File: config.mk
export PLATFORM = ihp-sg13g2
export DESIGN_NAME = fc_rate_decoder
export DESIGN_NICKNAME = d
export VERILOG_FILES = /design/src/rtl/fc_pkg.sv /design/src/rtl/fc_rate_lane.sv /design/src/rtl/fc_rate_decoder.sv
export SDC_FILE = /design/constraint.sdc
export NUM_CORES = 1
export LEC_CHECK = 0
export ABC_AREA = 1
export BUFFER_PORTS_ARGS = -buffer_cell sg13g2_buf_2
export CORE_MARGIN = 18
export CORE_UTILIZATION = 40
export CTS_BUF_LIST = sg13g2_buf_2
export DETAILED_ROUTE_END_ITERATION = 10
export PLACE_DENSITY_LB_ADDON = 0.25
export SETUP_SLACK_MARGIN = 0.3
export SYNTH_ARGS = -nofsm -noshare
export SYNTH_HDL_FRONTEND = slang
export SYNTH_SLANG_ARGS = --single-unit
File: constraint.sdc
create_clock -name clk -period 7.3 [get_ports clk]
set_input_delay 0.73 -clock clk [delete_from_list [all_inputs] [get_ports clk]]
set_output_delay 0.73 -clock clk [all_outputs]
set_load 0.01 [all_outputs]
File: src/rtl/fc_pkg.sv
// -----------------------------------------------------------------------------
// fc_pkg
//   Shared types and defaults for the FC datapath rate decoder.
//   - dec_state_t : decoder FSM states (IDLE / COUNT / HOLD)
//   - DEF_INWD    : default decoded word width
//   - DEF_WIN_LOG : default log2 of the sampling window length
// -----------------------------------------------------------------------------
package fc_pkg;

    localparam int DEF_INWD    = 8;
    localparam int DEF_WIN_LOG = 8;

    typedef enum logic [1:0] {
        IDLE  = 2'd0,
        COUNT = 2'd1,
        HOLD  = 2'd2
    } dec_state_t;

endpackage : fc_pkg

File: src/rtl/fc_rate_lane.sv
// -----------------------------------------------------------------------------
// fc_rate_lane
//   One decoder lane: counts ones of a rate-coded bitstream over a window and
//   captures the (saturated) count into an output register.
//
//   clk      in  : clock, rising edge
//   rst      in  : asynchronous active-high reset
//   i_clear  in  : clear the ones counter (new window)
//   i_sample in  : take the current bit into the counter
//   i_bit    in  : stream bit for this lane
//   i_load   in  : last sample of the window; capture count + bit into o_out
//   o_out    out : decoded word, stable between loads
// -----------------------------------------------------------------------------
import fc_pkg::*;

module fc_rate_lane #(
    parameter int WIN_LOG = DEF_WIN_LOG,
    parameter int INWD    = DEF_INWD
) (
    input  logic            clk,
    input  logic            rst,
    input  logic            i_clear,
    input  logic            i_sample,
    input  logic            i_bit,
    input  logic            i_load,
    output logic [INWD-1:0] o_out
);

    // WIN_LOG+1 bits so a full window of ones (N) is representable.
    logic [WIN_LOG:0] r_cnt;
    logic [WIN_LOG:0] w_sum;
    logic [INWD:0]    w_ext;
    logic [INWD-1:0]  w_sat;
    logic [INWD-1:0]  r_out;

    assign w_sum = r_cnt + {{WIN_LOG{1'b0}}, i_bit};

    // Zero-extend to INWD+1 bits; the top bit can only be set when the count
    // equals N and WIN_LOG == INWD, which is exactly the saturation case.
    assign w_ext = (INWD+1)'(w_sum);
    assign w_sat = w_ext[INWD] ? {INWD{1'b1}} : w_ext[INWD-1:0];

    // NOTE: sequential state uses non-blocking assignments so every register
    // samples pre-edge values regardless of process evaluation order.
    always_ff @(posedge clk or posedge rst) begin
        if (rst) begin
            r_cnt <= '0;
        end else if (i_clear) begin
            r_cnt <= '0;
        end else if (i_sample) begin
            r_cnt <= w_sum;
        end
    end

    // NOTE: the output word is reset explicitly; readback after reset must see
    // zero, not whatever the previous window left behind.
    always_ff @(posedge clk or posedge rst) begin
        if (rst) begin
            r_out <= '0;
        end else if (i_load) begin
            r_out <= w_sat;
        end
    end

    assign o_out = r_out;

endmodule : fc_rate_lane

File: src/rtl/fc_rate_decoder.sv
// -----------------------------------------------------------------------------
// fc_rate_decoder
//   Converts DIM parallel rate-coded bitstreams back into INWD-bit binary words
//   by counting ones over a window of N = 2^WIN_LOG enabled samples. Results
//   are presented through a valid/ready handshake.
//
//   clk        in  : clock, rising edge
//   rst        in  : asynchronous active-high reset
//   enable     in  : sample strobe; low freezes the window
//   start      in  : begin a new window (clears all counters)
//   bit_in     in  : one stream bit per lane
//   out_valid  out : decoded words available (registered, HOLD state)
//   out_ready  in  : consumer accepts the words
//   out        out : decoded words, one per lane
// -----------------------------------------------------------------------------
import fc_pkg::*;

module fc_rate_decoder #(
    parameter int DIM     = 16,
    parameter int INWD    = DEF_INWD,
    parameter int WIN_LOG = DEF_WIN_LOG
) (
    input  logic                      clk,
    input  logic                      rst,
    input  logic                      enable,
    input  logic                      start,
    input  logic [DIM-1:0]            bit_in,
    output logic                      out_valid,
    input  logic                      out_ready,
    output logic [DIM-1:0][INWD-1:0]  out
);

    // Window counter value while the N-th sample is being taken.
    localparam logic [WIN_LOG:0] LP_LAST = (WIN_LOG+1)'((1 << WIN_LOG) - 1);

    dec_state_t       r_state;
    dec_state_t       w_state_nxt;
    logic [WIN_LOG:0] r_win_cnt;

    logic w_clear;
    logic w_sample;
    logic w_last;

    // ---------------------------------------------------------------- state
    always_ff @(posedge clk or posedge rst) begin
        if (rst) begin
            r_state <= IDLE;
        end else begin
            r_state <= w_state_nxt;
        end
    end

    // ----------------------------------------------------------- next state
    // NOTE: every combinational output gets a default first so no path leaves
    // it unassigned, which would otherwise infer a latch.
    always_comb begin
        w_state_nxt = r_state;
        case (r_state)
            IDLE: begin
                if (start) w_state_nxt = COUNT;
            end
            COUNT: begin
                if (w_last) w_state_nxt = HOLD;
            end
            HOLD: begin
                // start without out_ready is ignored: the result must be taken first.
                if (out_ready) w_state_nxt = start ? COUNT : IDLE;
            end
            default: w_state_nxt = IDLE;
        endcase
    end

    // -------------------------------------------------------------- outputs
    always_comb begin
        w_clear   = 1'b0;
        w_sample  = 1'b0;
        w_last    = 1'b0;
        out_valid = 1'b0;
        case (r_state)
            IDLE: begin
                w_clear = start;
            end
            COUNT: begin
                // A restart discards the current bit rather than sampling it.
                w_clear  = start;
                w_sample = enable & ~start;
                w_last   = w_sample & (r_win_cnt == LP_LAST);
            end
            HOLD: begin
                out_valid = 1'b1;
                w_clear   = out_ready & start;
            end
            default: ;
        endcase
    end

    // ------------------------------------------------------- window counter
    always_ff @(posedge clk or posedge rst) begin
        if (rst) begin
            r_win_cnt <= '0;
        end else if (w_clear) begin
            r_win_cnt <= '0;
        end else if (w_sample) begin
            r_win_cnt <= r_win_cnt + 1'b1;
        end
    end

    // ---------------------------------------------------------------- lanes
    for (genvar g = 0; g < DIM; g++) begin : g_lane
        fc_rate_lane #(
            .WIN_LOG (WIN_LOG),
            .INWD    (INWD)
        ) u_lane (
            .clk      (clk),
            .rst      (rst),
            .i_clear  (w_clear),
            .i_sample (w_sample),
            .i_bit    (bit_in[g]),
            .i_load   (w_last),
            .o_out    (out[g])
        );
    end

endmodule : fc_rate_decoder

File: ihp-sg13g2_excerpts/config.mk
# Excerpt of ihp-sg13g2/config.mk
# A value set with ?= is a default, which the design's own settings replace.
export DONT_USE_CELLS += \
sg13g2_lgcp_1 \
sg13g2_sighold \
sg13g2_slgcp_1 \
sg13g2_dfrbp_2
export MIN_ROUTING_LAYER    ?= Metal2
export MAX_ROUTING_LAYER    ?= Metal5
File: ihp-sg13g2_excerpts/tech.lef
# Excerpt of ihp-sg13g2/lef/sg13g2_tech.lef
LAYER Metal2
  TYPE ROUTING ;
  DIRECTION VERTICAL ;
  PITCH 0.48 ;
  WIDTH 0.20 ;
END Metal2
LAYER Metal3
  TYPE ROUTING ;
  DIRECTION HORIZONTAL ;
  PITCH 0.42 ;
  WIDTH 0.20 ;
END Metal3
LAYER Metal4
  TYPE ROUTING ;
  DIRECTION VERTICAL ;
  PITCH 0.48 ;
  WIDTH 0.20 ;
END Metal4
LAYER Metal5
  TYPE ROUTING ;
  DIRECTION HORIZONTAL ;
  PITCH 0.42 ;
  WIDTH 0.20 ;
END Metal5
# Excerpt of ihp-sg13g2/lef/sg13g2_stdcell.lef
SITE CoreSite
  CLASS CORE ;
  SIZE 0.48 BY 3.78 ;
END CoreSite
File: ihp-sg13g2_excerpts/setRC.tcl
# Excerpt of ihp-sg13g2/setRC.tcl
# kohm/um and pF/um, for estimates until the routed wires are extracted.
set_layer_rc -layer Metal2 -resistance 2.53519E-03 -capacitance 1.69121E-04
set_layer_rc -layer Metal3 -resistance 1.54329E-03 -capacitance 1.82832E-04
set_layer_rc -layer Metal4 -resistance 6.31424E-04 -capacitance 1.66454E-04
set_layer_rc -layer Metal5 -resistance 6.84051E-04 -capacitance 8.57431E-05
set_wire_rc -signal -resistance 2.07259E-03 -capacitance 1.73072E-04
set_wire_rc -clock -resistance 2.48603E-03 -capacitance 1.44812E-04
File: ihp-sg13g2_excerpts/cells.lib
/* Parts of the Liberty data used for synthesis and timing (excerpt, values as in the source).
   Cells: for some kinds of gate, the type with the most total area after synthesis of run 1. It
   also covers part of the worst setup path after synthesis of run 1. Some of that path's arcs have
   their delay table, with only the index points near the path's slews and loads. Everything else is
   left out. */
/* ihp-sg13g2/lib/sg13g2_stdcell_typ_1p20V_25C.lib */
library (sg13g2_stdcell_typ_1p20V_25C) {
  delay_model : table_lookup;
  capacitive_load_unit (1,pf);
  leakage_power_unit : "1pW";
  time_unit : "1ns";
  voltage_unit : "1V";
  nom_temperature : 25;
  nom_voltage : 1.2;
  operating_conditions (sg13g2_stdcell_typ_1p20V_25C) {
    process : 1;
    temperature : 25;
    voltage : 1.2;
  }
  lu_table_template (TIMING_DELAY_7x7ds1) {
    variable_1 : input_net_transition;
    variable_2 : total_output_net_capacitance;
  }
  cell (sg13g2_a21oi_1) {
    area : 9.072;
    cell_leakage_power : 114.477;
    pin (Y) {
      direction : "output";
      function : "!((A1*A2)+B1)";
    }
    pin (A1) {
      direction : "input";
      capacitance : 0.00301392;
    }
    pin (A2) {
      direction : "input";
      capacitance : 0.00304949;
    }
    pin (B1) {
      direction : "input";
      capacitance : 0.00287829;
    }
  }
  cell (sg13g2_a21oi_2) {
    area : 14.5152;
    pin (Y) {
      direction : "output";
      function : "!((A1*A2)+B1)";
      timing () {
        related_pin : "A1";
        timing_sense : negative_unate;
        timing_type : combinational;
        cell_rise (TIMING_DELAY_7x7ds1) {
          index_1 ("0.0966, 0.174");
          index_2 ("0.001, 0.0468");
          values ( \
            "0.0672979, 0.210893", \
            "0.0802396, 0.238021" \
          );
        }
      }
    }
    pin (A1) {
      direction : "input";
      capacitance : 0.00581304;
    }
    pin (A2) {
      direction : "input";
      capacitance : 0.00608028;
    }
    pin (B1) {
      direction : "input";
      capacitance : 0.00564011;
    }
  }
  cell (sg13g2_dfrbpq_1) {
    area : 48.9888;
    cell_leakage_power : 510.516;
    pin (Q) {
      direction : "output";
      function : "IQ";
    }
    pin (CLK) {
      direction : "input";
      capacitance : 0.00276968;
    }
    pin (D) {
      direction : "input";
      capacitance : 0.00141962;
    }
    pin (RESET_B) {
      direction : "input";
      capacitance : 0.00508666;
    }
    ff (IQ,IQN) {
      clear : "RESET_B'";
      clocked_on : "CLK";
      next_state : "D";
    }
  }
  cell (sg13g2_nand2_1) {
    area : 7.2576;
    cell_leakage_power : 81.2456;
    pin (Y) {
      direction : "output";
      function : "!(A*B)";
    }
    pin (A) {
      direction : "input";
      capacitance : 0.00288593;
    }
    pin (B) {
      direction : "input";
      capacitance : 0.00297812;
    }
  }
  cell (sg13g2_nand2_2) {
    area : 10.8864;
    pin (Y) {
      direction : "output";
      function : "!(A*B)";
      timing () {
        related_pin : "A";
        timing_sense : negative_unate;
        timing_type : combinational;
        cell_rise (TIMING_DELAY_7x7ds1) {
          index_1 ("0.0186, 0.0966, 0.174, 0.3294");
          index_2 ("0.001, 0.0468, 0.078");
          values ( \
            "0.0204448, 0.0866931, 0.130066", \
            "0.0389719, 0.129352, 0.17423", \
            "0.0479238, 0.162963, 0.213153", \
            "0.0586559, 0.215349, 0.278572" \
          );
        }
        cell_fall (TIMING_DELAY_7x7ds1) {
          index_1 ("0.0186, 0.0966, 0.174");
          index_2 ("0.001, 0.0468, 0.078");
          values ( \
            "0.027759, 0.128487, 0.194985", \
            "0.0486642, 0.169885, 0.237191", \
            "0.0604594, 0.205843, 0.277278" \
          );
        }
      }
    }
    pin (A) {
      direction : "input";
      capacitance : 0.00559162;
    }
    pin (B) {
      direction : "input";
      capacitance : 0.00571313;
    }
  }
  cell (sg13g2_nand3_1) {
    area : 9.072;
    pin (Y) {
      direction : "output";
      function : "!(A*B*C)";
      timing () {
        related_pin : "A";
        timing_sense : negative_unate;
        timing_type : combinational;
        cell_fall (TIMING_DELAY_7x7ds1) {
          index_1 ("0.0186, 0.0966, 0.174");
          index_2 ("0.001, 0.0234");
          values ( \
            "0.0439296, 0.180243", \
            "0.0694206, 0.217081", \
            "0.0856332, 0.252329" \
          );
        }
      }
    }
    pin (A) {
      direction : "input";
      capacitance : 0.00287977;
    }
    pin (B) {
      direction : "input";
      capacitance : 0.00300949;
    }
    pin (C) {
      direction : "input";
      capacitance : 0.00297917;
    }
  }
  cell (sg13g2_nor2_1) {
    area : 7.2576;
    cell_leakage_power : 82.9235;
    pin (Y) {
      direction : "output";
      function : "!(A+B)";
    }
    pin (A) {
      direction : "input";
      capacitance : 0.00304068;
    }
    pin (B) {
      direction : "input";
      capacitance : 0.00291906;
    }
  }
  cell (sg13g2_nor3_2) {
    area : 16.3296;
    pin (Y) {
      direction : "output";
      function : "!(A+B+C)";
      timing () {
        related_pin : "C";
        timing_sense : negative_unate;
        timing_type : combinational;
        cell_rise (TIMING_DELAY_7x7ds1) {
          index_1 ("0.0186, 0.0966");
          index_2 ("0.001, 0.0468");
          values ( \
            "0.0462979, 0.253526", \
            "0.0695274, 0.282839" \
          );
        }
      }
    }
    pin (A) {
      direction : "input";
      capacitance : 0.00575969;
    }
    pin (B) {
      direction : "input";
      capacitance : 0.0057518;
    }
    pin (C) {
      direction : "input";
      capacitance : 0.00557185;
    }
  }
  cell (sg13g2_o21ai_1) {
    area : 9.072;
    cell_leakage_power : 126.64;
    pin (Y) {
      direction : "output";
      function : "!((A1+A2)*B1)";
    }
    pin (A1) {
      direction : "input";
      capacitance : 0.00337155;
    }
    pin (A2) {
      direction : "input";
      capacitance : 0.0033406;
    }
    pin (B1) {
      direction : "input";
      capacitance : 0.00320963;
    }
  }
}
## After elaboration in Yosys (flattened, before gate mapping)

Index checks and enable logic that the tools add are counted.

- Flip-flop bits (word level): 283
- Output and inout bits: 129

- Add/subtract/negate cells: 17
- Equal/unequal tests: 6
- Multiplexer cells: 59
- Bitwise logic cells: 4
- Reductions and logical operators: 4

Operators with widths:

| kind | count |
|---|---|
| 9-bit 2-to-1 mux | 34 |
| 9-bit by 1-bit adder with 9-bit output | 16 |
| 8-bit 2-to-1 mux | 16 |
| 9-bit by 1-bit adder with 9-bit output, second input constant | 1 |
| 9-bit by 8-bit == test with 1-bit output, second input constant | 1 |
| 2-bit 2-to-1 mux | 3 |
| 2-bit case mux with 3 select lines | 1 |
| 1-bit 2-to-1 mux | 4 |
| 2-bit != test, second input constant | 2 |
| 1-bit bitwise AND | 3 |
| 3-bit AND reduction | 1 |
| 2-bit by 1-bit == test with 1-bit output, second input constant | 1 |
| 2-bit == test, second input constant | 1 |
| 2-bit logical NOT | 1 |
| 2-bit by 1-bit != test with 1-bit output, second input constant | 1 |
| 1-bit case mux with 2 select lines | 1 |
| 2-bit nonzero test | 1 |
| 2-bit OR reduction | 1 |
| 1-bit NOT | 1 |

## Logic depth before layout (Yosys ltp)

Gate-level depths: netlist of run 1.

- Depth in word-level cells: 6
- Gate-level depth with buffers: 11
- Depth with buffers taken out: 10

## Hierarchy

Synthesis of run 1 repeated with hierarchy kept, for this count alone.

- Cells, all modules: 1,683
- Area total of the unflattened synthesis: 25,314.5 um2

Modules (own cells, without submodules):

| module | instances | cells each | area each (um2) |
|---|---|---|---|
| fc_rate_lane | 16 | 101 | 1,520.5 |
| fc_rate_decoder | 1 | 67 | 987.0 |

## Least setup slack after synthesis of run 1

No wires, ideal clock.

- Path type: input-to-reg
- Start point: input port bit_in[8]
- End point: register g_lane[8].u_lane.r_out[0]
- Library setup time: 0.121 ns
- Arrival: 1.573 ns
- Data required time: 7.179 ns
- Setup slack: 5.606 ns
- Cell stages on the path: 8
- Cells stage by stage: nand2_2 nor3_2 nand3_1 nor2_2 nand3_1 nand2_2 nand2_2 a21oi_2

- Longest elaborated chain between the ends: 2

Ends and longest elaborated chain:

| item | line | RTL |
|---|---|---|
| start, declared | fc_rate_decoder.sv:27 | `input logic [DIM-1:0] bit_in,` |
| 9-bit by 1-bit adder with 9-bit output | fc_rate_lane.sv:36 | `assign w_sum = r_cnt + {{WIN_LOG{1'b0}}, i_bit};` |
| 8-bit 2-to-1 mux | fc_rate_lane.sv:41 | `assign w_sat = w_ext[INWD] ? {INWD{1'b1}} : w_ext[INWD-1:0];` |
| end signal, assigned | fc_rate_lane.sv:61 | `r_out <= w_sat;` |
| end, declared | fc_rate_lane.sv:34 | `logic [INWD-1:0] r_out;` |

No other way between the ends.
A chain may end at the register's enable or synchronous reset.

## Worst setup path after layout of run 1

- Start point: input port enable
- End point: register g_lane[11].u_lane.r_out[7]

- Longest elaborated chain between the ends: 3

Ends and longest elaborated chain:

| item | line | RTL |
|---|---|---|
| start, declared | fc_rate_decoder.sv:25 | `input logic enable,` |
| 1-bit bitwise AND | fc_rate_decoder.sv:86 | `w_sample = enable & ~start;` |
| 1-bit bitwise AND | fc_rate_decoder.sv:87 | `w_last = w_sample & (r_win_cnt == LP_LAST);` |
| 1-bit 2-to-1 mux | fc_rate_decoder.sv:79 | `case (r_state)` |
| end signal, assigned | fc_rate_lane.sv:61 |  |
| end, declared | fc_rate_lane.sv:34 |  |

No other way between the ends.

## The excerpt's cells in the synthesized netlist of run 1

Cells by type:

| cell type | count | total area (um2) |
|---|---|---|
| dfrbpq_1 | 283 | 13,863.8 |
| nand2_1 | 293 | 2,126.5 |
| nor2_1 | 283 | 2,053.9 |
| o21ai_1 | 145 | 1,315.4 |
| a21oi_1 | 127 | 1,152.1 |
| nand3_1 | 68 | 616.9 |
| nand2_2 | 34 | 370.1 |
| nor3_2 | 21 | 342.9 |
| a21oi_2 | 7 | 101.6 |
| other types (18) | 390 | 3,325.8 |
| all cells | 1,651 | 25,269.1 |

## Slew, load and delay along the worst setup path after synthesis of run 1

No wires, ideal clock.

- Path type: input-to-reg
- Arrival at the input port: 0.7300 ns

Arcs:

| cell type | arc | edge in and out | slew at the input (ns) | load capacitance (pF) | arc delay (ns) | arrival at the output (ns) |
|---|---|---|---|---|---|---|
| nand2_2 | A->Y | rise->fall | 0.0000 | 0.0136 | 0.0492 | 0.7792 |
| nor3_2 | C->Y | fall->rise | 0.0562 | 0.0140 | 0.1172 | 0.8964 |
| nand3_1 | A->Y | rise->fall | 0.1270 | 0.0182 | 0.1946 | 1.0910 |
| nor2_2 | B->Y | fall->rise | 0.1798 | 0.0088 | 0.0979 | 1.1889 |
| nand3_1 | A->Y | rise->fall | 0.0810 | 0.0112 | 0.1306 | 1.3194 |
| nand2_2 | A->Y | fall->rise | 0.1218 | 0.0057 | 0.0520 | 1.3714 |
| nand2_2 | A->Y | rise->fall | 0.0412 | 0.0411 | 0.1272 | 1.4985 |
| a21oi_2 | A1->Y | fall->rise | 0.1315 | 0.0014 | 0.0745 | 1.5730 |

- Arrival: 1.5730 ns
- Data required time: 7.1789 ns
- Setup slack: 5.6060 ns

==> flow_summary.ini, run 1 <==
[setup_path]
path_max_fanout = 8
end_kind = flop
crit_arrival_ns = 2.67
path_class = primary input to flop
ff2ff_path_depth = 13
cp-start-kind = primary input
worstPathRequired_ns = 7.70

[die]
die_h_um = 287
tap_cells = 0
start_util = 0.403
die_w_um = 287
fp.coreArea_um2 = 62600
die-area_um2 = 82600
rows = 66
pin_count = 150

[timing]
tightest_slew_ns = 0.531
min_period_over_period = 0.311
hold_viol_final = 0
setup_tns_ns = 0
drv_fanout = 1
fmaxAchievable_ghz = 0.441
fin_skew_ns = 0.0319
slew_headroom = 0.788
period_needed_ns = 2.27
rsz0062_at_grt = false
setup_viol = 0
slew_violations = 0

[global_route]
grt_first_pass_wirelength_um = 74600
grt.total_usage = 0.0746
grt_max_degree = 17
first_global_vias = 11800
antenna_found_initial = 0
gr-total-overflow = 0

[final_layout]
syn_to_final_growth_pct = 11.1
n_antenna_cell = 0
drive_gt1_frac = 0.166
fillers = 3840
area.sequential_um2 = 13900
multi_input_area_um2 = 10000
nNetsFinal = 1975

[drt]
drtIter0Drc = 394
num_vias = 11300
vias_per_cell = 5.68
routed_wl_um = 47100
drt.antenna.violating_nets = 0
dr.pass1.iters = 5
drc_errors = 0
wl_per_cell_um = 23.7

[worst_hold_path]
holdPathStages = 2
hp-class = flop to flop

[placed_design]
dpl.hpwl_um = 35500
port_buffers = 149
place_congestion = 0.499

[clock_network]
cts.clk_slew.worst_paths_ns = 0.06
clock_latency_ns = 0.51
ctsHoldBuffers = 0
clockBufferDepth = 3
cts_buffers = 86
cts_root_buf = buf_2
cts-resized-gates = 0
post-cts-setup-buffers = 0
cts_tree = built
cts_sinks = 283
cts_htree_levels = 4

[power_and_ir_drop]
finalPower_mw = 2.88
clkPwrFrac = 0.231
power_density_nw_per_um2 = 102
leakage_nw = 2260
p_switching_mw = 0.469
p_comb_frac = 0.033
peakVddDrop_uv = 1770
internal_power_mw = 2.40
swShare = 0.163
p_seq_frac = 0.736

[yosys]
syn-instance-count = 1651
ys_warn_count = 1
ys_ff_latch = 283
synth_fp_nets = 1672
synth_flop_cell = dfrbpq_1
ys_seq_area_frac = 0.549
syn-cell-area_um2 = 25300
synth_cell_types = 27
avgSynthCellArea_um2 = 15.3

[status]
status = finished, violations left
violations = fanout limit

[flow_run]
maxCapViolCount = 0
[routing by layer]
layer / vias up / GRT usage / wire length, um
Metal3: 124 / 0.123 / 21000
Metal5: - / 0 / 25
Metal2: 5092 / 0.180 / 25300
Metal1: 6089 / - / -
Metal4: 2 / 0.000572 / 816
[power groups by stage]
stage,Clock (mW),Sequential [mW],Combinational [mW]
final,0.664,2.12,0.0946
after global routing,0.749,2.11,0.107
after CTS,0.671,2.12,0.0965
after detailed placement,0,2.15,0.0957
after global placement,0,2.15,0.0949
after floorplan,0,2.18,0.0622
[cells by family after synthesis]
logic type	share of synthesized area
buf+inv	0.0554
compound gates	0.104
flops	0.549
xor+xnor	0.0368
simple gates	0.255
[final cells by class]
| cell class | count | area share |
|---|---|---|
| sequential | 283 | 0.494 |
| multi-input combinational | 1146 | 0.357 |
| timing repair buffer | 276 | 0.0810 |
| inverter | 161 | 0.0315 |
| clock buffer | 97 | 0.0314 |
| clock inverter | 28 | 0.00562 |
[synthesized netlist by cell type (all sizes together) (16+ instances only)]
cell type	count	area, um2
nor2	301	2250
xor2	16	232
buf	61	517
xnor2	48	697
nand3	68	617
nand2b	16	145
nor2b	49	445
a21oi	134	1250
nor3	35	470
dfrbpq	283	13900
inv	161	884
o21ai	145	1320
nand2	327	2500
[cells in the final DEF, fill, tap and decap left out, types with 4 or more instances in the layout]
cell type | synthesis | layout
buf_2 | 28 | 246
a21oi_1 | 127 | 127
nor2_1 | 283 | 283
nand3_1 | 68 | 68
xnor2_1 | 48 | 48
xor2_1 | 16 | 16
dfrbpq_1 | 283 | 283
nor2b_1 | 49 | 49
buf_1 | 31 | 127
nand2_1 | 293 | 293
nand2b_1 | 16 | 16
inv_2 | 1 | 4
nor3_1 | 14 | 14
inv_1 | 159 | 184
nand2_2 | 34 | 34
nor3_2 | 21 | 21
nor2_2 | 18 | 18
a21oi_2 | 7 | 7
o21ai_1 | 145 | 145
[flip-flops by register name, indices dropped and copies added, names as in the netlist]
register,cells
g_lane.u_lane.r_cnt,144
g_lane.u_lane.o_out,128
r_win_cnt,9
r_state,2
[final timing paths]
| kind | to | start | slack [ns] |
|---|---|---|---|
| worst max-delay path | g_lane[11].u_lane.o_out[7]$_DFFE_PP0P_ | enable | 5.03 |
| worst min-delay path | r_win_cnt[1]$_DFFE_PP0P_ | r_win_cnt[1]$_DFFE_PP0P_ | 0.30 |
| worst max register to register | g_lane[11].u_lane.o_out[7]$_DFFE_PP0P_ | r_state[1]$_DFFE_PP0P_ | 5.06 |
| worst min register to register | r_win_cnt[1]$_DFFE_PP0P_ | r_win_cnt[1]$_DFFE_PP0P_ | 0.30 |
| max in group asynchronous | g_lane[0].u_lane.r_cnt[0]$_DFFE_PP0P_ | rst | 5.35 |
| min in group asynchronous | g_lane[7].u_lane.r_cnt[6]$_DFFE_PP0P_ | rst | 0.72 |
[critical path, cell delays in order]
cell and delay (ns):
buf_2 0.05, nand3_1 0.07, nor2_1 0.21, buf_1 0.21, nand3_1 0.34, inv_4 0.11
buf_1 0.18, buf_1 0.20, buf_1 0.19, buf_1 0.18, nand2_1 0.08, nor2_1 0.07
nor2b_1 0.04
[stage by stage]
step / hold slack, ns / area (um2) / setup slack [ns] / std cells / utilization
after detailed placement: 0.291 / 27000 / 4.45 / 1866 / 0.432
final: 0.302 / 28100 / 5.03 / 1991 / 0.448
after floorplan: 0.271 / 25300 / 1.59 / 1651 / -
after CTS: 0.306 / 28100 / 4.97 / 1991 / 0.448
after global placement: 0.283 / 27000 / 4.52 / 1866 / 0.432
after global routing: 0.298 / 28100 / 4.74 / 1991 / 0.448
(Power assumes the default switching activity.)
==> run 2: changes to the inputs <==
ABC_AREA = 0   (was 1)
clock period = 1.9 ns   (was 7.3 ns; I/O delays follow)
==> run 2 against run 1 <==
  * The flow still finishes with violations (fanout limit)
  * Power increased to 3.8 times the previous value
  * Final cell count up 0.25%
  * Sequential power rose to 3.7 times the previous value
  * Core utilization shrank 0.066 points
  * Critical path depth down 8
  * Synthesized cell count increased by 0.67%
  * Sequential share of layout area shrank 2.8 points
  * Routed wire length increased by 10%
  * Cell area grew 6.0%
  * Critical endpoint is now g_lane[13].u_lane.o_out[4]$_DFFE_PP0P_
==> flow_summary.ini, run 2 <==
[final_layout]
fin_cells = 1996
layout_commonest_cell = dfrbpq_1
layout_common_cells = dfrbpq_1, buf_2, o21ai_1
largest_reg_flops = 144
nNetsFinal = 1977
fin_util = 0.447
n_antenna_cell = 0
design_area_um2 = 29800
drive_gt1_frac = 0.154
top_register = g_lane.u_lane.r_cnt
syn_to_final_growth_pct = 10.7

[global_route]
gr-total-overflow = 0
grt_first_pass_wirelength_um = 83000
first_global_vias = 12700
antenna_found_initial = 1
grt.total_usage = 0.0771
grt_max_degree = 17

[power_and_ir_drop]
finalPower_mw = 11.0
leakage_nw = 2420
peakVddDrop_uv = 3560
clkPwrFrac = 0.240
power_density_nw_per_um2 = 370
internal_power_mw = 9.05
swShare = 0.179
p_switching_mw = 1.97
p_seq_frac = 0.712
p_comb_frac = 0.047

[placed_design]
dp_worst_setup_slack_ns = 0.296
place_congestion = 0.506
port_buffers = 149
place_area_um2 = 28300
dp_cells = 1840
dpl.hpwl_um = 37600

[clock_network]
cts_tree = built
cts_htree_levels = 4
clock_latency_ns = 0.51
cts.clk_slew.worst_paths_ns = 0.06
clockBufferDepth = 3
cts_buffers = 90
cts_sinks = 283
cts_root_buf = buf_2

[die]
tap_cells = 0
rows = 68
die-area_um2 = 87200
die_h_um = 295
start_util = 0.404
fp.coreArea_um2 = 66500
pin_count = 150
die_w_um = 295

[yosys]
yosysTopAreaCellShare = 0.516
avgSynthCellArea_um2 = 16.2
synth_flop_cell = dfrbpq_1
synth_top_area_cell = dfrbpq_1
synth.most_common_cell = dfrbpq_1
ys_seq_area_frac = 0.516
ys_ff_latch = 283
syn-cell-area_um2 = 26900
syn-instance-count = 1662
synth.top_cells.by_count = dfrbpq_1, o21ai_1, nor2_1
synth_cell_types = 33
synth_fp_nets = 1683
synth_area_leaders = dfrbpq_1, o21ai_1, a22oi_1
ys_warn_count = 1

[drt]
drtIter0Drc = 661
num_vias = 12400
wl_metal3_um = 23300
wl_metal4_um = 737
vias_per_cell = 6.20
routed_wl_um = 51900
drt.antenna.violating_nets = 0
dr.pass1.iters = 5
wl_per_cell_um = 26.0
drc_errors = 0
wl_metal2_um = 27800

[setup_path]
reg2reg_slack_ns = 0.44
path_class = flop to flop
end_kind = flop
ff2ff_path_depth = 5
worstPathRequired_ns = 2.26
path_cells = nand3_1 -> nor3_2 -> nand2_1 -> xor2_1 -> a22oi_1
cp-start-kind = flop
crit_arrival_ns = 1.82
path_max_fanout = 8
rr_startpoint = g_lane[13].u_lane.r_cnt[0]$_DFFE_PP0P_
slowest_stage = xor2_1
slowest_delay_ns = 0.40
timing.rr.end = g_lane[13].u_lane.o_out[4]$_DFFE_PP0P_

[worst_hold_path]
hp-class = primary input to flop
min-delay-start = enable
hold_end = r_win_cnt[2]$_DFFE_PP0P_
holdPathStages = 5

[flow_run]
maxCapViolCount = 0

[timing]
setup_viol = 0
rsz0062_at_grt = false
min_period_over_period = 0.771
setup_tns_ns = 0
period_needed_ns = 1.46
fin_skew_ns = 0.0303
slew_headroom = 0.764
drv_fanout = 1
holdWs_ns = 0.0972
slew_violations = 0
hold_viol_final = 0
setup_ws_ns = 0.435
tightest_slew_ns = 0.591
fmaxAchievable_ghz = 0.683

[status]
violations = fanout limit
status = finished, violations left
run 2: changes by cell type after synthesis, moves of 29 or more:
cell     delta
a21o_1     +63
a21oi_1    -59
a22oi_1    +89
and4_1     +36
buf_1      +64
buf_2      +29
inv_1      -56
nand2_1   -182
nand2_2    -34
nor2_1    -155
o21ai_1   +102
or2_1      +34
xnor2_1    -30
xor2_1     +43
run 2: power by group through the flow:
| stage | clock network, mW | registers (mW) | logic, mW |
|---|---|---|---|
| 5_1_grt | 2.98 | 7.84 | 0.582 |
| 6_report | 2.65 | 7.85 | 0.520 |
| 3_5_place_dp | 0 | 7.97 | 0.493 |
| 4_1_cts | 2.67 | 7.85 | 0.519 |
| 3_3_place_gp | 0 | 7.97 | 0.484 |
| 2_1_floorplan | 0 | 7.94 | 0.364 |
run 2: cells by family (layout without fill, tap and decap cells):
logic type,Yosys count,after routing,share of synthesized area
mux,17,17,0.0115
simple gates,545,545,0.180
xor+xnor,77,77,0.0416
buf+inv,269,603,0.0775
flops,283,283,0.516
compound gates,471,471,0.174
run 2: worst max-delay path by stage:
stage / startpoint / end / depth (start not counted)
after CTS: r_win_cnt[5]$_DFFE_PP0P_ / g_lane[9].u_lane.o_out[6]$_DFFE_PP0P_ / 8
after detailed placement: enable / g_lane[10].u_lane.r_cnt[4]$_DFFE_PP0P_ / 8
after global routing: g_lane[13].u_lane.r_cnt[0]$_DFFE_PP0P_ / g_lane[13].u_lane.o_out[1]$_DFFE_PP0P_ / 5
after floorplan: g_lane[10].u_lane.r_cnt[0]$_DFFE_PP0P_ / g_lane[10].u_lane.o_out[0]$_DFFE_PP0P_ / 8
after global placement: enable / g_lane[10].u_lane.r_cnt[5]$_DFFE_PP0P_ / 8
final: g_lane[13].u_lane.r_cnt[0]$_DFFE_PP0P_ / g_lane[13].u_lane.o_out[4]$_DFFE_PP0P_ / 5
run 2: cell type report:
cell class | count | area, um2
flip-flops and latches | 283 | 13900
clock inverters | 35 | 210
multi-input cells | 1110 | 11000
fillers | 4081 | 36700
clock buffers | 97 | 880
inverters | 103 | 573
repair buffers | 368 | 3270
run 2: what timing repair did:
item,in CTS,in global routing
setup endpoints to repair,0,111
endpoints found under the hold margin,42,10
hold buffers,18,2
setup buffers,0,4
resized for setup,0,8
run 2: critical path: cells and delay by family, from the launching register on:
family	cells	cell delay (ns)
DFF	1	0.28
xor gates and xnor gates	1	0.40
AOI/OAI and AO/OA	1	0.15
and+or+nand+nor	3	0.48
run 2: routing by layer:
metal,global-route usage,vias up,part of all wire
Metal1,-,6518,-
Metal2,0.189,5700,0.54
Metal3,0.126,160,0.45
Metal4,0,2,0.014
Metal5,0,-,0
==> run 3: changes to the inputs <==
ABC_AREA = 1   (was 0)
clock period = 1.2 ns   (was 1.9 ns; I/O delays follow)
==> run 3 against run 2 <==
  * The run ends with fanout limit, setup timing unresolved
  * Power grew 68%
  * Clock skew grew 0.0029 ns
  * Combinational power grew 140%
  * Setup slack lost 0.60 ns
  * Critical path depth grew 6
  * First-iteration DRC count shrank 18%
  * Global-route usage grew 0.36 points
  * Critical endpoint is now g_lane[4].u_lane.o_out[6]$_DFFE_PP0P_
  * Largest cell class unchanged
  * Largest power group unchanged
==> flow_summary.ini, run 3 (synthesis results as in run 1) <==
[status]
status = finished, violations left
violations = fanout limit, setup timing

[placed_design]
port_buffers = 149
dpl.hpwl_um = 37300
place_congestion = 0.489
dp_worst_setup_slack_ns = -0.148
place_area_um2 = 29300

[drt]
drc_errors = 0
dr.pass1.iters = 5
routed_wl_um = 55400
drt.antenna.violating_nets = 0
drtIter0Drc = 542
vias_per_cell = 5.40
wl_per_cell_um = 23.6
num_vias = 12700

[clock_network]
cts_sinks = 283
clock_latency_ns = 0.51
cts_htree_levels = 4
cts_tree = built
cts_root_buf = buf_2
cts.clk_slew.worst_paths_ns = 0.06
clockBufferDepth = 3
cts_buffers = 87

[global_route]
grt.total_usage = 0.0807
grt_max_degree = 17
grt_first_pass_wirelength_um = 80900
gr-total-overflow = 0
first_global_vias = 12800
antenna_found_initial = 1

[power_and_ir_drop]
power_density_nw_per_um2 = 494
leakage_nw = 1920
peakVddDrop_uv = 11300

[timing]
drv_fanout = 1
rsz0062_at_grt = true
fmaxAchievable_ghz = 0.735
tightest_slew_ns = 0.254
setup_ws_ns = -0.161
period_needed_ns = 1.36
min_period_over_period = 1.13
slew_headroom = 0.899
slew_violations = 0
setup_viol = 157
fin_skew_ns = 0.0332
hold_viol_final = 0

[flow_run]
maxCapViolCount = 0

[die]
start_util = 0.403
pin_count = 150
die_w_um = 287
tap_cells = 0
fp.coreArea_um2 = 62600
die_h_um = 287
die-area_um2 = 82600
rows = 66

[final_layout]
drive_gt1_frac = 0.440
fillers = 3231
layout_common_cells = buf_1, buf_2, nand2_2
area.sequential_um2 = 14100
nNetsFinal = 2316
syn_to_final_growth_pct = 47.8
top_register = g_lane.u_lane.r_cnt
n_antenna_cell = 0
layout_commonest_cell = buf_1
largest_reg_flops = 144
multi_input_area_um2 = 11500
design_area_um2 = 37400

[setup_path]
ff2ff_path_depth = 11
path_cells = nand2_2 -> nor2_2 -> nand4_1 -> nor2_2 -> nand3_1 -> buf_1 -> buf_4 -> buf_4 -> buf_4 -> nor2_1 -> a21oi_1
slowest_delay_ns = 0.20
critPathCapture = g_lane[4].u_lane.o_out[6]$_DFFE_PP0P_
critPathBufInv = 4
reg2reg_slack_ns = -0.16
setup.worst_path.start = r_win_cnt[1]$_DFFE_PP0P_
worstPathRequired_ns = 1.58
path_class = flop to flop
crit_arrival_ns = 1.74
cpLargestDelayFamily = simple AND/OR/NAND/NOR gates
timing.rr.end = g_lane[4].u_lane.o_out[6]$_DFFE_PP0P_
cp.depth = 11
cpMostUsedCell = buf_4
rr_startpoint = r_win_cnt[1]$_DFFE_PP0P_
cp-start-kind = flop
end_kind = flop
path_max_fanout = 8
slowest_stage = dfrbpq_1

[worst_hold_path]
holdPathStages = 6
hp-class = primary input to flop
## run 3: power breakdown
part           internal (mW)  switching, mW
registers               12.8         0.0511
clock network           1.79           2.53
logic                  0.646          0.599
total                   15.3           3.18
## run 3: worst min-delay path: cells and delay by family
| kind | cells | cell delay (ns) |
|---|---|---|
| AO/OA/AOI/OAI | 1 | 0.04 |
| XOR/XNOR | 1 | 0.11 |
| buffers and inverters | 2 | 0.16 |
| AND/OR/NAND/NOR | 2 | 0.08 |
## run 3: final cells by class
| class | instances | share of cell area |
|---|---|---|
| Sequential cell | 283 | 0.378 |
| Multi-Input combinational cell | 1146 | 0.307 |
| Timing Repair Buffer | 616 | 0.257 |
| Inverter | 161 | 0.0260 |
| Clock buffer | 103 | 0.0250 |
| Clock inverter | 40 | 0.00641 |
## run 3: repair_timing
action,in CTS,in global routing
setup endpoints to repair,412,412
pin swaps,62,80
setup buffers,55,138
hold endpoints to repair,59,0
gates cloned,0,0
hold buffers,20,0
gates resized for setup,221,520
## run 3: through the flow
stage	power (mW)	TNS, ns	util	hold slack (ns)	cells
4_1_cts	18.3	-6.02	0.525	0.0103	2211
3_3_place_gp	13.9	-6.83	0.468	0.286	1993
6_report	18.5	-15.43	0.597	0.0499	2349
5_1_grt	19.0	-35.65	0.597	0.00464	2349
2_1_floorplan	13.5	0	-	0.228	1651
3_5_place_dp	13.9	-13.06	0.468	0.288	1993
## run 3: worst min-delay path by stage
stage	from	to	slack (ns)
after CTS	bit_in[15]	g_lane[15].u_lane.r_cnt[1]$_DFFE_PP0P_	0.01
after detailed placement	g_lane[0].u_lane.o_out[0]$_DFFE_PP0P_	g_lane[0].u_lane.o_out[0]$_DFFE_PP0P_	0.29
final	bit_in[15]	g_lane[15].u_lane.r_cnt[1]$_DFFE_PP0P_	0.05
after global routing	bit_in[15]	g_lane[15].u_lane.r_cnt[1]$_DFFE_PP0P_	0.005
after global placement	g_lane[0].u_lane.o_out[3]$_DFFE_PP0P_	g_lane[0].u_lane.o_out[3]$_DFFE_PP0P_	0.29
after floorplan	start	r_state[0]$_DFFE_PP0P_	0.23
## run 3: metal layers
layer / GRT usage / routed length [um] / vias to the layer above
Metal1: - / - / 6829
Metal2: 0.199 / 31500 / 5714
Metal3: 0.130 / 23000 / 141
Metal4: 0 / 883 / 6
Metal5: 0 / 21 / -
